$ cat src/rtl/shift_pkg.sv
// Shared types and helpers for the universal shift register and its shift counter.
package shift_pkg;

   typedef enum logic [1:0] {
      SH_HOLD  = 2'b00,
      SH_RIGHT = 2'b01,
      SH_LEFT  = 2'b10,
      SH_LOAD  = 2'b11
   } shift_mode_t;

   // Counter width for a WIDTH-bit word; never narrower than one bit.
   function automatic int unsigned cnt_width(input int unsigned width);
      return (width <= 1) ? 1 : $clog2(width);
   endfunction

endpackage

$ cat src/rtl/shift_cnt.sv
// Modulo-WIDTH shift counter with a one-edge WORD_DONE pulse on each completed word.
module shift_cnt
   import shift_pkg::*;
#(
   parameter int unsigned WIDTH    = 8,
   parameter bit          NEG_EDGE = 1'b1,
   localparam int unsigned CNT_W   = cnt_width(WIDTH)
) (
   input  logic             CLK,
   input  logic             RST_N,
   input  logic             inc,
   input  logic             clr,
   output logic [CNT_W-1:0] cnt,
   output logic             word_done
);

   logic [CNT_W-1:0] r_cnt;
   logic             r_done;
   logic [CNT_W-1:0] w_cnt_nxt;
   logic             w_done_nxt;

   // Wrap at WIDTH-1 so back-to-back words pulse without a gap cycle.
   always_comb begin
      w_cnt_nxt  = r_cnt;
      w_done_nxt = 1'b0;
      if (clr) begin
         w_cnt_nxt = '0;
      end else if (inc) begin
         if (r_cnt == CNT_W'(WIDTH - 1)) begin
            w_cnt_nxt  = '0;
            w_done_nxt = 1'b1;
         end else begin
            w_cnt_nxt = r_cnt + CNT_W'(1);
         end
      end
   end

   generate
      if (NEG_EDGE) begin : g_neg
         always_ff @(negedge CLK or negedge RST_N) begin
            if (!RST_N) begin
               r_cnt  <= '0;
               r_done <= 1'b0;
            end else begin
               r_cnt  <= w_cnt_nxt;
               r_done <= w_done_nxt;
            end
         end
      end else begin : g_pos
         always_ff @(posedge CLK or negedge RST_N) begin
            if (!RST_N) begin
               r_cnt  <= '0;
               r_done <= 1'b0;
            end else begin
               r_cnt  <= w_cnt_nxt;
               r_done <= w_done_nxt;
            end
         end
      end
   endgenerate

   assign cnt       = r_cnt;
   assign word_done = r_done;

endmodule

$ cat src/rtl/univ_shift_reg.sv
// Universal shift register: hold, shift right/left and parallel load on a selectable edge.
module univ_shift_reg
   import shift_pkg::*;
#(
   parameter int unsigned      WIDTH     = 8,
   parameter bit               NEG_EDGE  = 1'b1,
   parameter logic [WIDTH-1:0] RESET_VAL = '0,
   localparam int unsigned     CNT_W     = cnt_width(WIDTH)
) (
   input  logic             CLK,
   input  logic             RST_N,
   input  logic             EN,
   input  logic [1:0]       MODE,
   input  logic [WIDTH-1:0] D,
   input  logic             SIN_MSB,
   input  logic             SIN_LSB,
   output logic [WIDTH-1:0] Q,
   output logic             SOUT_LSB,
   output logic             SOUT_MSB,
   output logic [CNT_W-1:0] CNT,
   output logic             WORD_DONE
);

   logic [WIDTH-1:0] r_q;
   logic [WIDTH-1:0] w_q_nxt;
   logic [WIDTH-1:0] w_shr;
   logic [WIDTH-1:0] w_shl;
   logic             w_inc;
   logic             w_clr;
   shift_mode_t      w_mode;

   // A one-bit register simply takes the serial input in either direction.
   generate
      if (WIDTH == 1) begin : g_w1
         assign w_shr = SIN_MSB;
         assign w_shl = SIN_LSB;
      end else begin : g_wn
         assign w_shr = {SIN_MSB, r_q[WIDTH-1:1]};
         assign w_shl = {r_q[WIDTH-2:0], SIN_LSB};
      end
   endgenerate

   assign w_mode = shift_mode_t'(MODE);

   always_comb begin
      w_q_nxt = r_q;
      w_inc   = 1'b0;
      w_clr   = 1'b0;
      if (EN) begin
         unique case (w_mode)
            SH_RIGHT: begin
               w_q_nxt = w_shr;
               w_inc   = 1'b1;
            end
            SH_LEFT: begin
               w_q_nxt = w_shl;
               w_inc   = 1'b1;
            end
            SH_LOAD: begin
               w_q_nxt = D;
               w_clr   = 1'b1;
            end
            default: ;
         endcase
      end
   end

   generate
      if (NEG_EDGE) begin : g_neg
         always_ff @(negedge CLK or negedge RST_N) begin
            if (!RST_N) r_q <= RESET_VAL;
            else        r_q <= w_q_nxt;
         end
      end else begin : g_pos
         always_ff @(posedge CLK or negedge RST_N) begin
            if (!RST_N) r_q <= RESET_VAL;
            else        r_q <= w_q_nxt;
         end
      end
   endgenerate

   shift_cnt #(
      .WIDTH    (WIDTH),
      .NEG_EDGE (NEG_EDGE)
   ) u_cnt (
      .CLK       (CLK),
      .RST_N     (RST_N),
      .inc       (w_inc),
      .clr       (w_clr),
      .cnt       (CNT),
      .word_done (WORD_DONE)
   );

   assign Q        = r_q;
   assign SOUT_LSB = r_q[0];
   assign SOUT_MSB = r_q[WIDTH-1];

endmodule

$ cat config.mk
export PLATFORM = ihp-sg13g2
export DESIGN_NAME = univ_shift_reg
export DESIGN_NICKNAME = d
export VERILOG_FILES = /design/src/rtl/shift_pkg.sv /design/src/rtl/shift_cnt.sv /design/src/rtl/univ_shift_reg.sv
export SDC_FILE = /design/constraint.sdc
export NUM_CORES = 1
export LEC_CHECK = 0
export ABC_AREA = 1
export BUFFER_PORTS_ARGS = -buffer_cell sg13g2_buf_4
export CORE_MARGIN = 25
export CORE_UTILIZATION = 30
export CTS_CLUSTER_DIAMETER = 80
export DETAILED_ROUTE_END_ITERATION = 10
export PLACE_DENSITY = 0.55
export SLEW_MARGIN = 30
export SYNTH_ARGS = -nofsm -noshare
export SYNTH_HDL_FRONTEND = slang
export SYNTH_SLANG_ARGS = --single-unit
$ cat constraint.sdc
create_clock -name CLK -period 1.5 [get_ports CLK]
set_input_delay 0.15 -clock CLK [delete_from_list [all_inputs] [get_ports CLK]]
set_output_delay 0.15 -clock CLK [all_outputs]
set_load 0.02 [all_outputs]
==> results.yml, run 1 <==
sta:
  slew_violations: 0
  tightest_slew_ps: 260
  finalSetupViolations: 0
  drv_fanout: 0
  finClkSkew_ps: 5.03
  max-slew-margin-rel_pct: 89.6
  holdWs_ps: 328
  hold_viol: 0
global_route:
  grt_usage_pct: 3.35
  grt_max_degree: 9
  grt_first_pass_wirelength_um: 5120
  first_global_vias: 807
  grt-ovfl-total: 0
  antenna_found_initial: 0
synthesis:
  ys_seq_area_share_pct: 44.1
  synthCells: 104
  yosys-top-cells-area: "dfrbpq_1, nand2_1, nor2_1, o21ai_1, inv_1"
  synthTopCellsByCount: "nand2_1, nor2_1, dfrbpq_1, inv_1, o21ai_1"
  synth_cell_types: 16
  yosys.area.top_type: "dfrbpq_1"
  ys_seq_elements: 12
  yosysWarnings: 1
  syn_area_per_cell_um2: 12.8
  syn-cell-area_mm2: 0.00133
  yosysMostFrequentCell: "nand2_1"
  ys.flop_type: "dfrbpq_1"
  yosysTopAreaCellShare_pct: 44.1
  syn_nets: 119
critical_path:
  cp_slowest_cell: "dfrbpq_1"
  crit_arrival_ps: 1310
  critPathBufInv: 1
  r2r_cells: 6
  worst-path-stages: 1
  path_max_fanout: 4
  cp-end-kind: "output pin"
  cp_data_required_time_ps: 1350
  cp_top_family: "flip-flops"
  start_kind: "flip-flop"
  path_cells: "buf_4"
  r2r_start: "u_cnt.cnt[0]"
  cp_slowest_stage_delay_ps: 220
  r2r-end: "u_cnt.cnt[2]"
  rrSetupSlack_ps: 850
  path_class: "flip-flop to output pin"
hold_path:
  min_path_type: "flip-flop to flip-flop"
  holdPathEnd: "u_cnt.word_done"
  hp-start: "u_cnt.cnt[2]"
  min_path_cells: 2
route:
  antenna_left: 0
  dr.first_iter.drc_count: 23
  wl_per_cell_um: 20.6
  drc: 0
  drt_first_pass_iters: 4
  viasPerCell: 4.90
  vias: 760
  routed_wirelength_um: 3200
cts:
  cts.path.max_buffers: 2
  insertion_delay_ps: 210
  cts_tree: "done"
  clkTransAtPathRegs_ps: 30
  cts_hold_buffers: 0
  clock-root-buffer: "buf_2"
  cts_sinks: 12
  cts_made_buffers: 3
  cts_max_level: 1
placement:
  placed_cell_area_mm2: 0.00177
  hpwl_um: 2590
  gp_congestion: 0.478
  io_buffers: 28
pwr:
  p_leak_nw: 153
  p_total_mw: 1.02
  ir_drop_mv: 6.81
  powerDensity_mw_per_mm2: 543
floorplan:
  start_util_pct: 31.5
  taps: 0
  io-pin-count: 29
  die_y_um: 117
  fp.dieW_um: 117
  num_rows: 17
  core_mm2: 0.00423
  dieArea_mm2: 0.0136
final_layout:
  final_nets: 172
  drive_gt1_share_pct: 29.0
  insertedDiodeCount: 0
  syn2layout_area_growth_pct: 41.4
  design_area_mm2: 0.00188
job:
  maxCapViolCount: 0
status:
  status: "complete, no violations"
## final cells by class
type,count,area (um2)
fill,284,2340
clock buffer,3,27.2
clock inverter,12,65.3
multi-input combinational,74,591
timing repair buffer,41,517
inverter,13,85.3
sequential,12,597
## sequential cells by signal, indices dropped and copies added, names as in the netlist
signal and cells:
Q 8, u_cnt.cnt 3, u_cnt.word_done 1
## worst max path at each step
stage / start / to
2_1_floorplan: EN / u_cnt.cnt[2]
3_3_place_gp: MODE[1] / Q[1]
3_5_place_dp: MODE[1] / Q[2]
4_1_cts: u_cnt.cnt[1] / CNT[1]
5_1_grt: u_cnt.cnt[1] / CNT[1]
6_report: Q[3] / Q[3]
## timing repair
action | 4_1_cts | 5_1_grt
endpoints found under the setup margin | 1 | 6
resized for setup | 1 | 4
pin swaps | 0 | 0
setup buffers | 0 | 3
## routing by layer
metal	GRT usage, %	routed length, um	up-vias
Metal3	6.01	1560	4
Metal1	-	-	432
Metal4	0	6	0
Metal2	7.54	1630	324
Metal5	0	0	-
## stage by stage
| stage | setup TNS [ps] | instances | setup slack (ps) | utilization [%] |
|---|---|---|---|---|
| 6_report | 0 | 155 | 44.0 | 44.6 |
| 5_1_grt | -1.96 | 155 | -1.96 | 44.6 |
| 4_1_cts | 0 | 152 | 12.4 | 43.9 |
| 3_5_place_dp | -219 | 138 | -49.9 | 41.8 |
| 3_3_place_gp | -174 | 138 | -32.8 | 41.8 |
| 2_1_floorplan | 0 | 104 | 85.8 | - |
## layout by cell type (no fill, tap or decap)
master    count
a21oi_1       2
a21oi_2       1
buf_1         7
buf_2         8
buf_4        29
dfrbpq_1      7
dfrbpq_2      5
inv_1        23
inv_2         1
inv_8         1
nand2_1      32
nand3_1       6
nor2_1       19
nor2b_1       2
nor3_1        2
nor4_1        1
o21ai_1       8
xor2_1        1
## logic make-up (layout without fill, tap and decap cells)
kind of cell	count (synthesis)	count (layout)	synth area share, %
flip-flops	12	12	44.1
XOR/XNOR	1	1	1.09
AO/OA/AOI/OAI	11	11	7.90
AND/OR/NAND/NOR	62	62	35.4
buffers and inverters	18	69	11.4
## report_power, final
group | switching (mW) | internal, mW
clock | 0.112 | 0.0648
sequential | 0.0473 | 0.519
combinational | 0.136 | 0.142
total | 0.295 | 0.727
Note: power is estimated with default switching activity, not from simulation.
==> inputs of run 2 (changes only) <==
PLACE_DENSITY = 0.54   (was 0.55)
SYNTH_HIERARCHICAL = 1   (was unset)
==> results.yml, run 2 <==
route:
  viasPerCell: 5.05
  routed_wirelength_um: 3290
  drt_first_pass_iters: 4
  route.metal3.wl_um: 1560
  antenna_left: 0
  dr.first_iter.drc_count: 34
  vias: 788
  drc: 0
  wl_metal2_um: 1680
  wl_per_cell_um: 21.1
  route.metal4.wl_um: 44
final_layout:
  final_common_cell: "buf_4"
  final_nets: 173
  syn2layout_area_growth_pct: 38.7
  stdcell_count: 156
  drive_gt1_share_pct: 35.3
  mostFrequentLayoutCells: "buf_4, nand2_1, nor2_1, nand3_1, inv_1"
  insertedDiodeCount: 0
  largest_register_ffs: 8
pwr:
  switchingPower_mw: 0.274
  clkPwrFrac_pct: 17.9
  p_total_mw: 0.976
  swShare_pct: 28.1
  comb_power_share_pct: 26.0
  ir_drop_mv: 3.69
  p_leak_nw: 159
  internal_power_mw: 0.701
  powerDensity_mw_per_mm2: 493
  power_frac_seq_pct: 56.2
critical_path:
  start_kind: "flip-flop"
  path_cells: "buf_4"
  cp_data_required_time_ps: 1350
  r2r_cells: 2
  worst-path-stages: 1
  path_max_fanout: 4
  cp_top_family: "flip-flops"
  cp_slowest_stage_delay_ps: 220
  crit_arrival_ps: 1320
  critPathBufInv: 1
  path_class: "flip-flop to output pin"
  cp-end-kind: "output pin"
  cp_slowest_cell: "dfrbpq_1"
synthesis:
  synth_cell_types: 18
  yosysTopAreaCellShare_pct: 41.2
  synthCells: 110
  ys_seq_elements: 12
  ys_seq_area_share_pct: 41.2
  syn_nets: 125
  ys.flop_type: "dfrbpq_1"
  yosys-top-cells-area: "dfrbpq_1, nand2_1, nor2_1, nand3_1, buf_8"
  yosys.area.top_type: "dfrbpq_1"
  syn_area_per_cell_um2: 13.0
  syn-cell-area_mm2: 0.00143
  yosysMostFrequentCell: "nand2_1"
  yosysWarnings: 4
  synthTopCellsByCount: "nand2_1, nor2_1, nand3_1, dfrbpq_1, inv_1"
sta:
  finalSetupViolations: 0
  tightest_slew_ps: 203
  hold_viol: 0
  finalSetupTns_ps: 0
  drv_fanout: 0
  grt_setup_unrepaired: "no"
  slew_violations: 0
  finClkSkew_ps: 23.3
  max-slew-margin-rel_pct: 91.9
placement:
  hpwl_um: 2680
  placed_cells: 143
  io_buffers: 28
  gp_congestion: 0.521
cts:
  postCtsSetupRepairBufs: 0
  cts_resized: 0
  clock-root-buffer: "buf_2"
  cts_max_level: 1
  cts_tree: "done"
  insertion_delay_ps: 220
  cts_sinks: 12
  cts_hold_buffers: 0
  cts.path.max_buffers: 2
  cts_made_buffers: 3
  clkTransAtPathRegs_ps: 30
global_route:
  grt_first_pass_wirelength_um: 5260
  grt_usage_pct: 3.33
  antenna_found_initial: 0
  first_global_vias: 849
  grt_max_degree: 9
  grt-ovfl-total: 0
floorplan:
  die_y_um: 119
  io-pin-count: 29
  num_rows: 17
  start_util_pct: 32.6
  dieArea_mm2: 0.0141
  core_mm2: 0.00438
  taps: 0
  fp.dieW_um: 119
status:
  status: "complete, no violations"
hold_path:
  min_path_type: "flip-flop to flip-flop"
  min_path_cells: 1
job:
  maxCapViolCount: 0
==> run 2: final timing paths <==
| kind | startpoint | end | slack (ps) |
|---|---|---|---|
| max in group asynchronous | RST_N | u_cnt/word_done | 430 |
| worst max register to register | u_cnt/cnt[0] | u_cnt/word_done | 840 |
| worst max-delay path | Q[7] | Q[7] | 30 |
| min in group asynchronous | RST_N | Q[5] | 880 |
| worst min register to register | u_cnt/cnt[0] | u_cnt/cnt[0] | 320 |
| worst min-delay path | u_cnt/cnt[0] | u_cnt/cnt[0] | 320 |
==> run 2: area by class of cell <==
type                    instances  area, um2
clock buffers                   3       27.2
fillers                       297       2400
clock inverters                12       65.3
inverters                       6       41.7
flip-flops and latches         12        595
repair buffers                 39        555
multi-input cells              84        693
==> run 2: logic make-up after synthesis <==
logic type | synth area share, %
AO/OA/AOI/OAI | 1.91
AND/OR/NAND/NOR | 46.2
flip-flops | 41.2
buffers and inverters | 10.7
==> run 2: power by group through the flow <==
stage,combinational [mW],clock [mW],sequential (mW)
6_report,0.254,0.174,0.548
5_1_grt,0.279,0.209,0.554
4_1_cts,0.259,0.176,0.543
3_5_place_dp,0.257,0.0393,0.546
3_3_place_gp,0.257,0.0393,0.543
2_1_floorplan,0.106,0.0393,0.565
==> run 2: routing by layer <==
metal / share of wire, % / track usage [%]
Metal2: 51 / 7.81
Metal3: 47 / 5.74
Metal4: 1.3 / 0
Metal5: 0 / 0
==> run 2: per-stage QoR <==
stage | worst slack (ps) | hold WS, ps | util, % | instance area [um2]
2_1_floorplan | -72.6 | 342 | - | 1480
3_3_place_gp | -57.5 | 303 | 43.1 | 1890
6_report | 34.4 | 318 | 45.2 | 1980
4_1_cts | 24.3 | 324 | 45.0 | 1970
5_1_grt | 1.11 | 341 | 45.2 | 1980
3_5_place_dp | -97.9 | 308 | 43.1 | 1890
==> inputs of run 3 (changes only) <==
ABC_AREA = unset   (was 1)
PLACE_DENSITY = 0.55   (was 0.54)
==> results.yml, run 3 <==
global_route:
  gr-usage-metal3_pct: 5.57
  grt-ovfl-total: 0
  grt_max_degree: 9
  grt.metal4_usage_pct: 0
  grt_busiest_layer: "Metal2"
  grtUsagemetal2_pct: 7.44
  first_global_vias: 730
  antenna_found_initial: 0
  grt_first_pass_wirelength_um: 4840
  grt_usage_pct: 3.20
route:
  dr.first_iter.drc_count: 34
  vias: 672
  viasPerCell: 5.21
  drt_first_pass_iters: 4
  antenna_left: 0
  wl_per_cell_um: 23.5
  drc: 0
  routed_wirelength_um: 3030
synthesis:
  synth_comb_area_leader: "simple AND/OR/NAND/NOR gates"
  synthCells: 82
  synth_xor_area_share_pct: 4.38
  syn_area_per_cell_um2: 16.2
  yosys-top-cells-area: "dfrbpq_1, a221oi_1, nor2_1, o21ai_1, nand3b_1"
  synthTopCellsByCount: "dfrbpq_1, nor2_1, inv_1, o21ai_1, a221oi_1"
  ys_seq_area_share_pct: 44.4
  synth_compound_area_share_pct: 13.4
  syn-cell-area_mm2: 0.00132
  ys_seq_elements: 12
  yosys.area.top_type: "dfrbpq_1"
  yosysTopAreaCellShare_pct: 44.4
  synth_cell_types: 20
  yosysMostFrequentCell: "dfrbpq_1"
  ys.flop_type: "dfrbpq_1"
  yosysWarnings: 4
  synth.area.mux_share_pct: 3.01
  yosys.area_share.simple_pct: 22.5
  syn_nets: 97
sta:
  finClkSkew_ps: 6.13
  max-slew-margin-rel_pct: 94.9
  finalSetupViolations: 0
  slew_violations: 0
  drv_fanout: 0
  holdWs_ps: 307
  hold_viol: 0
  grt_setup_unrepaired: "no"
  finalSetupTns_ps: 0
  tightest_slew_ps: 127
critical_path:
  start_kind: "flip-flop"
  cp_top_family: "flip-flops"
  cp-end-kind: "output pin"
  crit_arrival_ps: 1300
  path_class: "flip-flop to output pin"
  path_max_fanout: 4
  path_cells: "buf_4"
  cp_slowest_cell: "dfrbpq_1"
  critPathBufInv: 1
  cp_data_required_time_ps: 1350
  cp_slowest_stage_delay_ps: 210
  rrSetupSlack_ps: 860
cts:
  cts_hold_buffers: 0
  clkTransAtPathRegs_ps: 30
  cts_made_buffers: 3
  insertion_delay_ps: 210
  cts_sinks: 12
  postCtsSetupRepairBufs: 0
  clock-root-buffer: "buf_2"
  cts_max_level: 1
  cts.path.max_buffers: 2
  cts_tree: "done"
  cts_resized: 0
final_layout:
  final_common_cell: "buf_4"
  mostFrequentLayoutCells: "buf_4, inv_1, nor2_1, buf_2, o21ai_1"
  fillers: 265
  syn2layout_area_growth_pct: 39.0
  insertedDiodeCount: 0
  drive_gt1_share_pct: 36.4
  final_nets: 146
  largest_register_ffs: 8
placement:
  gp_congestion: 0.487
  hpwl_um: 2440
  io_buffers: 28
hold_path:
  min_path_type: "flip-flop to flip-flop"
floorplan:
  core_mm2: 0.00423
  io-pin-count: 29
  dieArea_mm2: 0.0136
  start_util_pct: 31.3
  num_rows: 17
  taps: 0
  fp.dieW_um: 116
  die_y_um: 116
pwr:
  p_total_mw: 1.03
  p_leak_nw: 162
  ir_drop_mv: 3.95
  powerDensity_mw_per_mm2: 558
job:
  maxCapViolCount: 0
status:
  status: "complete, no violations"
[run 3: final timing paths]
check,startpoint,endpoint,cells after the start
min in group asynchronous,RST_N,Q[6],1
hold / removal,u_cnt/cnt[2],u_cnt/word_done,2
max in group asynchronous,RST_N,u_cnt/cnt[2],2
hold reg to reg,u_cnt/cnt[2],u_cnt/word_done,2
setup / recovery,Q[7],Q[7],1
setup reg to reg,Q[1],Q[2],3
[run 3: worst reg2reg max path, stage by stage, from the launching register on]
cell,delay (ps)
dfrbpq_1,210
nor2b_1,120
a21oi_1,40
a221oi_1,130
[run 3: cell families after synthesis]
group / Yosys count
compound gates: 16
xor+xnor: 4
simple gates: 34
buf+inv: 14
mux: 2
flops: 12
[run 3: layout make-up]
type	count	area [um2]	area share, %
flip-flops and latches	12	599	32.5
multi-input cells	56	573	31.1
repair buffers	41	550	29.9
clock inverters	12	65.3	3.55
clock buffers	3	27.2	1.48
inverters	5	27.2	1.48
[run 3: metal layers]
metal   part of all wire [%]  vias up  wire (um)
Metal1                     -      379          -
Metal3                    47        7       1430
Metal5                     0        -          0
Metal2                    52      286       1580
Metal4                  0.33        0         10
[run 3: report_power, final]
part	total (mW)	internal, mW	switching (mW)
clock network	0.174	0.0648	0.109
logic	0.278	0.156	0.122
registers	0.575	0.529	0.0466
total	1.03	0.749	0.278
[run 3: metrics by stage]
stage | util (%) | setup slack, ps | std cells | instance area [um2]
3_5_place_dp | 41.4 | -101 | 116 | 1750
5_1_grt | 43.6 | 3.45 | 129 | 1840
6_report | 43.6 | 53.7 | 129 | 1840
2_1_floorplan | - | -114 | 82 | 1350
3_3_place_gp | 41.4 | -94.7 | 116 | 1750
4_1_cts | 43.3 | 3.42 | 129 | 1830
